$ cat config.mk
export PLATFORM = ihp-sg13g2
export DESIGN_NAME = mem_arbiter_flat
export DESIGN_NICKNAME = d
export VERILOG_FILES = /design/src/rtl/mem_arbiter_if.sv /design/src/rtl/mem_arbiter.sv /design/src/flat_wrapper.sv
export SDC_FILE = /design/constraint.sdc
export NUM_CORES = 1
export LEC_CHECK = 0
export BUFFER_PORTS_ARGS = -buffer_cell sg13g2_buf_2
export CORE_ASPECT_RATIO = 1.2
export CORE_MARGIN = 30
export CORE_UTILIZATION = 30
export CTS_BUF_LIST = sg13g2_buf_8
export CTS_CLUSTER_DIAMETER = 60
export DETAILED_ROUTE_END_ITERATION = 8
export PLACE_DENSITY = 0.58
export SYNTH_ARGS = -nofsm -noshare
export SYNTH_HDL_FRONTEND = slang
export SYNTH_SLANG_ARGS = --single-unit
$ cat constraint.sdc
create_clock -name clk -period 1.85 [get_ports clk]
set_clock_uncertainty 0.1 [all_clocks]
set_input_delay 0.0925 -clock clk [delete_from_list [all_inputs] [get_ports clk]]
set_output_delay 0.0925 -clock clk [all_outputs]
set_load 0.02 [all_outputs]
$ cat src/rtl/mem_arbiter_if.sv
// Bundle for the two requester ports and the memory side of mem_arbiter.
// The slave modport is the arbiter's view. The master modport is the requester/memory view.
interface mem_arbiter_if #(
  parameter int unsigned AW = 32
);
  logic          p0_req;
  logic          p0_we;
  logic [AW-1:0] p0_adr;
  logic [31:0]   p0_wd;
  logic          p0_ack;
  logic [31:0]   p0_rd;
  logic          p1_req;
  logic          p1_we;
  logic [AW-1:0] p1_adr;
  logic [31:0]   p1_wd;
  logic          p1_ack;
  logic [31:0]   p1_rd;
  logic          mem_we;
  logic [AW-1:0] mem_adr;
  logic [31:0]   mem_wd;
  logic [31:0]   mem_rd;
  logic          busy;
  logic          owner;

  modport slave (
    input  p0_req, p0_we, p0_adr, p0_wd,
    output p0_ack, p0_rd,
    input  p1_req, p1_we, p1_adr, p1_wd,
    output p1_ack, p1_rd,
    output mem_we, mem_adr, mem_wd,
    input  mem_rd,
    output busy, owner
  );

  modport master (
    output p0_req, p0_we, p0_adr, p0_wd,
    input  p0_ack, p0_rd,
    output p1_req, p1_we, p1_adr, p1_wd,
    input  p1_ack, p1_rd,
    input  mem_we, mem_adr, mem_wd,
    output mem_rd,
    input  busy, owner
  );
endinterface

$ cat src/rtl/mem_arbiter.sv
// Two-port arbiter for the shared single-port memory.
// Each access runs through a fixed wait-state window and ends with a one-cycle ack.
module mem_arbiter #(
  parameter int unsigned WAIT_CYCLES = 1,
  parameter bit          FIXED_PRI   = 1'b0,
  parameter int unsigned AW          = 32
) (
  input  logic           clk,
  input  logic           reset,
  mem_arbiter_if.slave   bus
);

  typedef enum logic [1:0] {
    IDLE = 2'd0,
    BUSY = 2'd1,
    RESP = 2'd2
  } state_t;

  localparam logic [3:0] WAIT_LD = 4'(WAIT_CYCLES);

  state_t        state_r;
  state_t        state_n;
  logic [3:0]    cnt_r;
  logic          last_r;
  logic          owner_r;
  logic          we_r;
  logic          busy_r;
  logic          mem_we_r;
  logic [AW-1:0] mem_adr_r;
  logic [31:0]   mem_wd_r;
  logic          p0_ack_r;
  logic          p1_ack_r;
  logic [31:0]   p0_rd_r;
  logic [31:0]   p1_rd_r;

  logic          grant_s;
  logic          gport_s;
  logic          final_s;
  logic          sel_we_s;
  logic [AW-1:0] sel_adr_s;
  logic [31:0]   sel_wd_s;
  logic          mem_we_n_s;

  // Next-state, grant selection and the look-ahead for the write strobe.
  always_comb begin
    state_n    = state_r;
    grant_s    = 1'b0;
    gport_s    = 1'b0;
    final_s    = (state_r == BUSY) && (cnt_r == 4'd0);
    case (state_r)
      IDLE: begin
        if (bus.p0_req && bus.p1_req) begin
          grant_s = 1'b1;
          gport_s = FIXED_PRI ? 1'b0 : ~last_r;
          state_n = BUSY;
        end else if (bus.p0_req) begin
          grant_s = 1'b1;
          gport_s = 1'b0;
          state_n = BUSY;
        end else if (bus.p1_req) begin
          grant_s = 1'b1;
          gport_s = 1'b1;
          state_n = BUSY;
        end else begin
          state_n = IDLE;
        end
      end
      BUSY: begin
        if (final_s) begin
          state_n = RESP;
        end else begin
          state_n = BUSY;
        end
      end
      RESP:    state_n = IDLE;
      default: state_n = IDLE;
    endcase

    sel_we_s  = gport_s ? bus.p1_we  : bus.p0_we;
    sel_adr_s = gport_s ? bus.p1_adr : bus.p0_adr;
    sel_wd_s  = gport_s ? bus.p1_wd  : bus.p0_wd;

    // The strobe is registered, so it is raised one edge before the final BUSY cycle.
    if (grant_s) begin
      mem_we_n_s = (WAIT_LD == 4'd0) && sel_we_s;
    end else begin
      mem_we_n_s = (state_r == BUSY) && (cnt_r == 4'd1) && we_r;
    end
  end

  // State, latched request fields, memory-side outputs and per-port responses.
  always_ff @(posedge clk or negedge reset) begin
    if (!reset) begin
      state_r   <= IDLE;
      cnt_r     <= 4'd0;
      last_r    <= 1'b1;
      owner_r   <= 1'b0;
      we_r      <= 1'b0;
      busy_r    <= 1'b0;
      mem_we_r  <= 1'b0;
      mem_adr_r <= '0;
      mem_wd_r  <= 32'd0;
      p0_ack_r  <= 1'b0;
      p1_ack_r  <= 1'b0;
      p0_rd_r   <= 32'd0;
      p1_rd_r   <= 32'd0;
    end else begin
      state_r  <= state_n;
      busy_r   <= (state_n != IDLE);
      mem_we_r <= mem_we_n_s;
      p0_ack_r <= final_s && !owner_r;
      p1_ack_r <= final_s && owner_r;
      if (grant_s) begin
        owner_r   <= gport_s;
        last_r    <= gport_s;
        we_r      <= sel_we_s;
        cnt_r     <= WAIT_LD;
        mem_adr_r <= sel_adr_s;
        mem_wd_r  <= sel_wd_s;
      end else if (final_s) begin
        mem_adr_r <= '0;
        mem_wd_r  <= 32'd0;
      end else if (state_r == BUSY) begin
        cnt_r <= cnt_r - 4'd1;
      end
      // Read data is captured on writes too, matching the memory's read-before-write port.
      if (final_s) begin
        if (owner_r) begin
          p1_rd_r <= bus.mem_rd;
        end else begin
          p0_rd_r <= bus.mem_rd;
        end
      end
    end
  end

  assign bus.busy    = busy_r;
  assign bus.owner   = owner_r;
  assign bus.mem_we  = mem_we_r;
  assign bus.mem_adr = mem_adr_r;
  assign bus.mem_wd  = mem_wd_r;
  assign bus.p0_ack  = p0_ack_r;
  assign bus.p1_ack  = p1_ack_r;
  assign bus.p0_rd   = p0_rd_r;
  assign bus.p1_rd   = p1_rd_r;

endmodule

$ cat src/flat_wrapper.sv
// flat-port wrapper written by rule: the top's interface ports become plain ports
module mem_arbiter_flat 
#(
  parameter int unsigned WAIT_CYCLES = 1,
  parameter bit          FIXED_PRI   = 1'b0,
  parameter int unsigned AW          = 32
)
  (clk, reset, bus_p0_req, bus_p0_we, bus_p0_adr, bus_p0_wd, bus_p0_ack, bus_p0_rd, bus_p1_req, bus_p1_we, bus_p1_adr, bus_p1_wd, bus_p1_ack, bus_p1_rd, bus_mem_we, bus_mem_adr, bus_mem_wd, bus_mem_rd, bus_busy, bus_owner);
  mem_arbiter_if #(.AW(AW)) bus_i ();
  input  logic clk;
  input  logic reset;
  input wire logic [$bits(bus_i.p0_req)-1:0] bus_p0_req;
  input wire logic [$bits(bus_i.p0_we)-1:0] bus_p0_we;
  input wire logic [$bits(bus_i.p0_adr)-1:0] bus_p0_adr;
  input wire logic [$bits(bus_i.p0_wd)-1:0] bus_p0_wd;
  output wire logic [$bits(bus_i.p0_ack)-1:0] bus_p0_ack;
  output wire logic [$bits(bus_i.p0_rd)-1:0] bus_p0_rd;
  input wire logic [$bits(bus_i.p1_req)-1:0] bus_p1_req;
  input wire logic [$bits(bus_i.p1_we)-1:0] bus_p1_we;
  input wire logic [$bits(bus_i.p1_adr)-1:0] bus_p1_adr;
  input wire logic [$bits(bus_i.p1_wd)-1:0] bus_p1_wd;
  output wire logic [$bits(bus_i.p1_ack)-1:0] bus_p1_ack;
  output wire logic [$bits(bus_i.p1_rd)-1:0] bus_p1_rd;
  output wire logic [$bits(bus_i.mem_we)-1:0] bus_mem_we;
  output wire logic [$bits(bus_i.mem_adr)-1:0] bus_mem_adr;
  output wire logic [$bits(bus_i.mem_wd)-1:0] bus_mem_wd;
  input wire logic [$bits(bus_i.mem_rd)-1:0] bus_mem_rd;
  output wire logic [$bits(bus_i.busy)-1:0] bus_busy;
  output wire logic [$bits(bus_i.owner)-1:0] bus_owner;
  assign bus_i.p0_req = bus_p0_req;
  assign bus_i.p0_we = bus_p0_we;
  assign bus_i.p0_adr = bus_p0_adr;
  assign bus_i.p0_wd = bus_p0_wd;
  assign bus_p0_ack = bus_i.p0_ack;
  assign bus_p0_rd = bus_i.p0_rd;
  assign bus_i.p1_req = bus_p1_req;
  assign bus_i.p1_we = bus_p1_we;
  assign bus_i.p1_adr = bus_p1_adr;
  assign bus_i.p1_wd = bus_p1_wd;
  assign bus_p1_ack = bus_i.p1_ack;
  assign bus_p1_rd = bus_i.p1_rd;
  assign bus_mem_we = bus_i.mem_we;
  assign bus_mem_adr = bus_i.mem_adr;
  assign bus_mem_wd = bus_i.mem_wd;
  assign bus_i.mem_rd = bus_mem_rd;
  assign bus_busy = bus_i.busy;
  assign bus_owner = bus_i.owner;
  mem_arbiter #(.WAIT_CYCLES(WAIT_CYCLES), .FIXED_PRI(FIXED_PRI), .AW(AW)) u_core (.clk(clk), .reset(reset), .bus(bus_i));
endmodule
Word level (Yosys, flattened, before mapping)
Index checks and enable logic that the tools add are counted.
{"block": "totals", "word_cells": 56, "regBits": 141, "output_inout_bits": 133}
{"block": "op_classes", "reduce_logical": 15, "n_bitwise": 2, "n_mux": 22, "addsub": 1, "eq_ne": 3}
{"cell": "32-bit two-way mux", "n": 5}
{"cell": "4-bit two-way mux", "n": 3}
{"cell": "1-bit two-way mux", "n": 10}
{"cell": "1-bit logical AND", "n": 6}
{"cell": "2-bit two-way mux", "n": 3}
{"cell": "2-bit AND reduction", "n": 3}
{"cell": "2-bit nonzero test", "n": 3}
{"cell": "4-bit by 1-bit equality test with 1-bit output, second input constant", "n": 1}
{"cell": "4-bit zero test", "n": 1}
{"cell": "2-bit one-hot mux with 2 select lines", "n": 1}
{"cell": "4-bit by 1-bit subtractor with 4-bit output, second input constant", "n": 1}
{"cell": "2-bit by 1-bit equality test with 1-bit output, second input constant", "n": 1}
{"cell": "2-bit zero test", "n": 1}
{"cell": "2-bit by 1-bit != test with 1-bit output, second input constant", "n": 1}
{"cell": "1-bit NOT", "n": 2}
{"cell": "1-bit zero test", "n": 1}

Logic depth before layout (Yosys ltp)
Gate-level depths: netlist (run 1).
{"block": "depth", "ltp_word": 6, "depth_mapped": 7}

Least setup slack after synthesis (run 1)
OpenSTA, ideal clock, no wires.
{"block": "synth_timing", "kind": "reg-to-reg", "start": "register u_core.cnt_r[1]", "end": "register u_core.p0_rd_r[0], in the netlist u_core.bus.p0_rd[0]", "stages_incl_launch_ff": 8, "arrival_ns": 0.995, "setup_ns": 0.122, "path_slack_ns": 0.633, "t_required_ns": 1.628, "path_cell_list": "dfrbpq_1 > or3_1 > buf_2 > nor3_2 > nor2b_1 > buf_4 > buf_8 > mux2_1"}
{"block": "synth_via", "elab_chain_cells": 3}
{"element": "start, declared", "line": "mem_arbiter.sv:23", "text": "logic [3:0] cnt_r;"}
{"element": "start signal, assigned", "line": "mem_arbiter.sv:124", "text": "cnt_r <= cnt_r - 4'd1;"}
{"element": "4-bit zero test", "line": "mem_arbiter.sv:49", "text": "final_s = (state_r == BUSY) && (cnt_r == 4'd0);"}
{"element": "1-bit logical AND", "line": "mem_arbiter.sv:49"}
{"element": "2-bit AND reduction (no source line)"}
{"element": "end signal, assigned", "line": "mem_arbiter.sv:131", "text": "p0_rd_r <= bus.mem_rd;"}
{"element": "end, declared", "line": "mem_arbiter.sv:33", "text": "logic [31:0] p0_rd_r;"}
No other way between the ends.
A chain may end at the register's enable or synchronous reset.

Final worst setup path (run 1)
{"block": "layout_timing", "start": "register u_core.last_r", "end": "register u_core.mem_wd_r[14], in the netlist u_core.bus.mem_wd[14]"}
{"block": "layout_via", "elab_chain_cells": 5}
{"element": "start, declared", "line": "mem_arbiter.sv:24", "text": "logic last_r;"}
{"element": "start signal, assigned", "line": "mem_arbiter.sv:115", "text": "last_r <= gport_s;"}
{"element": "1-bit NOT", "line": "mem_arbiter.sv:54", "text": "gport_s = FIXED_PRI ? 1'b0 : ~last_r;"}
{"element": "1-bit two-way mux", "line": "mem_arbiter.sv:52", "text": "if (bus.p0_req && bus.p1_req) begin"}
{"element": "1-bit two-way mux", "line": "mem_arbiter.sv:50", "text": "case (state_r)"}
{"element": "32-bit two-way mux", "line": "mem_arbiter.sv:81", "text": "sel_wd_s = gport_s ? bus.p1_wd : bus.p0_wd;"}
{"element": "32-bit two-way mux", "line": "mem_arbiter.sv:113", "text": "if (grant_s) begin"}
{"element": "end signal, assigned", "line": "mem_arbiter.sv:119", "text": "mem_wd_r <= sel_wd_s;"}
{"element": "end, declared", "line": "mem_arbiter.sv:30", "text": "logic [31:0] mem_wd_r;"}
No other way between the ends.

==> results by group, run 1 <==
Status
  – Status: finished with violations
  – Failing checks: max-fanout violations

Drt
  – DRC errors left: 0
  – Via count: 5361
  – 1st-iter DRT viols: 196
  – Wire length per cell: 32.6 um
  – DRT Wirelength: 33900 um
  – Routed Antenna Nets: 0
  – Drt pass-1 iters: 4
  – Vias/cell: 5.17

Worst setup path
  – Slowest CP cell: dlygate4sd3_1
  – FF-to-FF End: u_core.bus.mem_wd[14]
  – Crit-path max FO: 7
  – Crit path DAT: 1.79 ns
  – Worst Reg2Reg Path Length in Cells: 7
  – Critical path launch point type: register
  – Worst Setup End Kind: register
  – Crit-path max cell delay: 0.38 ns
  – Worst path required time: 1.94 ns
  – Critical R2R Launch: u_core.last_r
  – Setup CP Type: reg2reg
  – Worst setup path startpoint: u_core.last_r
  – Reg2Reg Setup Slack: 0.15 ns
  – Crit path cell chain: nand2b_1 > nand2_2 > buf_1 > buf_2 > mux2_1 > dlygate4sd3_1 > mux2_1
  – CP dominant cell by count: mux2_1

Clocking
  – CTS buffer count: 49
  – CTS tree: done
  – H-tree lvl count: 5
  – CTS max path bufs: 3
  – Reg clk slew, reported paths: 0.03 ns
  – Clk sink count: 141
  – Worst-skew pair later-pin latency: 0.31 ns
  – Clock root buffer: buf_8

Layout
  – Most frequent cells in the layout: 315 x buf_2, 190 x mux2_1, 162 x dlygate4sd3_1, 141 x dfrbpq_1, 65 x nor2b_1
  – Area growth syn-to-layout: 58.9%
  – Commonest non-fill, non-tap cell in the layout: buf_2
  – Nets@finish: 1192
  – Fillers: 2141
  – Share of layout cells above drive strength 1: 36.0%
  – Antenna cell count: 0

Yosys
  – Synth Cell Area: 11700 sq um
  – Synthesized net count: 639
  – Synth top area cells: dfrbpq_1 59%, mux2_1 30%, nor2b_1 5.1%
  – Sequential fraction of the synthesis area: 59.2%
  – Ys Warns: 1
  – Cell variety after synth: 21
  – Post-synthesis cell count: 473
  – Post-synth top area share: 59.2%
  – Number of synthesized register bits: 141
  – Cell taking the most area after synthesis: dfrbpq_1
  – Syn Area/Cell: 24.7 sq um

Pwr
  – Worst VDD drop: 7.93 mV
  – Pwr per Cell Area: 804 nW/um^2
  – Leak: 1.44 uW
  – Overall power: 14900 uW

Placement
  – Routability cong.: 0.607
  – Detail Placement HPWL: 26600 um
  – Number of port buffers: 298

Die
  – Die X: 240 um
  – Initial Util: 30.2%
  – # Taps: 0
  – Row count: 57
  – Core area: 38700 sq um
  – I/O Pins: 299
  – Chip height: 276 um
  – Die area: 66300 sq um

Timing
  – Fmax: 0.589 GHz
  – Endpoints failing setup: 0
  – Min Tclk post-route: 1.70 ns
  – Fin. Hold Viols: 0
  – Final Cycle Share: 91.7%
  – Final Max Tran Viols: 0
  – Max-Slew Margin vs Limit: 83.5%
  – Worst slew pin tran: 0.413 ns
  – RSZ-0062 raised after global routing: false
  – Setup TNS Final: 0 ns
  – Max-fanout violation count: 1

Worst hold path
  – Hold/Removal Path Class: in2reg
  – Hold Path Sink: u_core.bus.mem_adr[5]
  – Worst Hold Path Cells: 3
  – Min-delay src: bus_p1_adr[5]

Global route
  – Initial antenna violation count: 0
  – Final global-route overflow total: 0
  – Largest net degree at the start of global routing: 17
  – Number of global-route vias before repair: 6104
  – First-pass GRT wire length: 48900 um
  – Tot GR Track Use: 6.75%

Flow run
  – Max-Cap Viols: 0
==> worst max-delay path by stage <==
stage	endpoint	slack, ns	depth (start not counted)
CTS	u_core.bus.mem_wd[14]	0.02	7
global route	u_core.bus.mem_adr[24]	0.04	7
global placement	u_core.bus.mem_adr[29]	0.33	7
finish	u_core.bus.mem_wd[14]	0.15	7
detailed placement	u_core.bus.mem_adr[6]	0.28	7
floorplan	u_core.bus.p0_rd[0]	0.63	7
==> power by group <==
part           internal (uW)  switching [uW]
Clock                   1960             998
Combinational           2880            2440
Sequential              6180             455
==> timing repair <==
action,CTS,global route
setup buffers,0,0
setup endpoints to repair,0,39
hold endpoints to repair,129,0
gates resized for setup,0,5
hold buffers,162,0
==> synthesized netlist by cell type <==
master	number
a21oi_1	3
and2_1	1
buf_1	10
buf_2	17
buf_4	4
buf_8	3
dfrbpq_1	141
inv_1	2
mux2_1	190
nand2_1	9
nand2b_1	5
nand3_1	8
nand3b_1	1
nor2_1	5
nor2b_1	65
nor3_1	2
nor3_2	1
nor4_1	1
o21ai_1	3
or2_1	1
or3_1	1
==> through the flow <==
stage	utilization [%]	instance area, sq um	setup slack, ns	std cells	hold slack, ns
after detailed placement	37.9	14700	0.279	813	0.184
final	48.0	18500	0.153	1037	0.0176
after global routing	48.0	18500	0.0403	1037	0.00416
after CTS	47.9	18500	0.0234	1037	0.000901
after floorplan	-	11700	0.633	473	0.0895
after global placement	37.9	14700	0.327	813	0.182
==> logic make-up (layout without fill, tap and decap cells) <==
logic type             after synthesis  in the layout  share of synthesized area, %
and+or+nand+nor                    100            100                          7.69
DFF                                141            141                          59.2
muxes                              190            190                          29.5
AOI/OAI and AO/OA                    6              6                         0.466
buffers and inverters               36            600                          3.14
==> worst max-delay path, delay by kind of cell (launching register included) <==
family | cells | cell delay [ns]
buffers and inverters | 3 | 0.78
DFF | 1 | 0.17
muxes | 2 | 0.30
and+or+nand+nor | 2 | 0.23
==> flip-flops by register name (all words and copies together), names as in the netlist <==
register            cells
u_core.bus.mem_adr     32
u_core.bus.mem_wd      32
u_core.bus.p0_rd       32
u_core.bus.p1_rd       32
u_core.cnt_r            4
u_core.state_r          2
u_core.bus.busy         1
u_core.bus.mem_we       1
u_core.bus.owner        1
u_core.bus.p0_ack       1
u_core.bus.p1_ack       1
u_core.last_r           1
u_core.we_r             1
==> final cells by class <==
cell class              count  area [sq um]  share of cell area [%]
clock inverters            13          70.8                   0.381
inverters                   2          10.9                  0.0587
clock buffers              49          1160                    6.23
flip-flops and latches    141          6910                    37.2
repair buffers            536          6000                    32.3
multi-input cells         296          4400                    23.7
==> per-layer routing <==
layer,track usage (%),wire length [um],vias up
Metal1,-,-,2877
Metal2,15.7,17100,2452
Metal4,0,178,0
Metal5,0,0,-
Metal3,11.7,16500,32
(Power assumes the default switching activity.)
==> inputs of run 2 (changes only) <==
RECOVER_POWER = 50   (was not set)
==> results by group, run 2 (synthesized netlist as in run 1, its figures left out) <==
Clocking
  – CTS buffer count: 49 (unchanged)
  – H-tree lvl count: 5 (unchanged)
  – Clock root buffer: buf_8
  – CTS tree: done
  – CTS max path bufs: 3 (unchanged)
  – Reg clk slew, reported paths: 0.03 ns (about the same)
  – Post-CTS Setup Repair Bufs: 0 (unchanged)
  – Worst-skew pair later-pin latency: 0.31 ns (about the same)
  – Clk sink count: 141 (unchanged)

Die
  – Chip height: 276 um (unchanged)
  – Core area: 38700 sq um (unchanged)
  – Initial Util: 30.2% (unchanged)
  – Die X: 240 um (unchanged)
  – Row count: 57 (unchanged)
  – Die area: 66300 sq um (unchanged)
  – I/O Pins: 299 (unchanged)
  – # Taps: 0 (unchanged)

Global route
  – First-pass GRT wire length: 48900 um (unchanged)
  – Initial antenna violation count: 0 (unchanged)
  – Final global-route overflow total: 0 (unchanged)
  – Largest net degree at the start of global routing: 17 (unchanged)
  – Number of global-route vias before repair: 6104 (unchanged)
  – Tot GR Track Use: 6.75% (unchanged)

Pwr
  – Leak: 1.44 uW (about the same)
  – Pwr per Cell Area: 801 nW/um^2 (-0.33%)
  – Worst VDD drop: 7.92 mV (about the same)
  – Overall power: 14800 uW (-1.0%)

Layout
  – Design area: 18400 sq um (-0.69%)
  – Fillers: 2179 (+1.8%)
  – Commonest non-fill, non-tap cell in the layout: buf_2
  – Share of layout cells above drive strength 1: 29.4% (-6.6 points)
  – Most frequent cells in the layout: 248 x buf_2, 190 x mux2_1, 162 x dlygate4sd3_1, 141 x dfrbpq_1, 120 x buf_1
  – Antenna cell count: 0 (unchanged)
  – Nets@finish: 1192 (unchanged)
  – Area growth syn-to-layout: 57.8%

Timing
  – Setup TNS Final: 0 ns (unchanged)
  – Worst slew pin tran: 0.398 ns (-0.0149 ns)
  – Max-Slew Margin vs Limit: 84.1% (+0.60 points)
  – Min Tclk post-route: 1.69 ns (-0.00243 ns)
  – Max-fanout violation count: 1 (unchanged)
  – Final Max Tran Viols: 0 (unchanged)
  – RSZ-0062 raised after global routing: false
  – Endpoints failing setup: 0 (unchanged)
  – Fin. Hold Viols: 0 (unchanged)
  – Final Cycle Share: 91.6% (-0.13 points)
  – Fmax: 0.590 GHz (+0.14%)
  – Hold WS: 0.0172 ns (-0.000451 ns)

Drt
  – Via count: 5358 (-0.056%)
  – Vias/cell: 5.17 (about the same)
  – Routed Antenna Nets: 0 (unchanged)
  – DRC errors left: 0 (unchanged)
  – 1st-iter DRT viols: 198 (+1.0%)
  – Wire length per cell: 32.5 um (-0.31%)
  – Drt pass-1 iters: 4 (unchanged)
  – DRT Wirelength: 33800 um (-0.31%)

Placement
  – Routability cong.: 0.607 (unchanged)
  – Detail Placement HPWL: 26600 um (unchanged)
  – Number of port buffers: 298 (unchanged)
  – Placed cell areas: 14700 sq um (unchanged)

Status
  – Failing checks: max-fanout violations
  – Status: finished with violations

Worst setup path
  – Crit-path max FO: 7 (unchanged)
  – Setup CP Type: reg2reg
  – Crit path DAT: 1.79 ns (about the same)
  – Worst path required time: 1.94 ns (about the same)
  – Worst Setup End Kind: register
  – Critical path launch point type: register

Flow run
  – Max-Cap Viols: 0 (unchanged)

Worst hold path
  – Hold/Removal Path Class: in2reg
[run 2: repair_timing]
action                                  CTS  global route
hold buffers                            162             0
endpoints found under the setup margin    0            39
resized for setup                         0             5
hold endpoints to repair                129             0
[run 2: final timing paths]
| check | depth (start not counted) | from | to | slack, ns |
|---|---|---|---|---|
| min in group asynchronous | 2 | reset | u_core.cnt_r[1] | 0.18 |
| worst max register to register | 7 | u_core.last_r | u_core.bus.mem_wd[14] | 0.16 |
| worst max-delay path | 7 | u_core.last_r | u_core.bus.mem_wd[14] | 0.16 |
| worst min register to register | 2 | u_core.last_r | u_core.last_r | 0.18 |
| max in group asynchronous | 4 | reset | u_core.bus.p0_rd[31] | 0.82 |
| worst min-delay path | 3 | bus_p1_adr[5] | u_core.bus.mem_adr[5] | 0.02 |
[run 2: final cells by class]
type	instances	area [sq um]	area share (%)
flip-flops and latches	141	6910	37.5
repair buffers	536	5870	31.9
multi-input cells	296	4400	23.9
clock buffers	49	1160	6.27
clock inverters	13	70.8	0.384
inverters	2	10.9	0.0591
[run 2: where the power goes]
group          internal, uW  total [uW]  switching [uW]
Combinational          2740        5180            2430
Clock                  1960        2950             997
Sequential             6180        6630             445
Total                 10900       14800            3880
[run 2: critical path, stage by stage (launching register included)]
cell and delay, ns:
dfrbpq_1 0.17, nand2b_1 0.10, nand2_2 0.13, buf_1 0.20
buf_2 0.19, mux2_1 0.19, dlygate4sd3_1 0.39, mux2_1 0.11
[run 2: per-layer routing]
layer	wire length, um	vias to the layer above	global-route usage [%]
Metal4	139	0	0
Metal2	17100	2449	15.7
Metal3	16500	33	11.7
Metal5	0	-	0
Metal1	-	2876	-
[run 2: per-stage QoR]
step,util [%],setup slack [ns],cells
after detailed placement,37.9,0.279,813
after floorplan,-,0.633,473
final,47.6,0.155,1037
after global placement,37.9,0.327,813
after CTS,47.9,0.0234,1037
after global routing,47.6,0.0403,1037
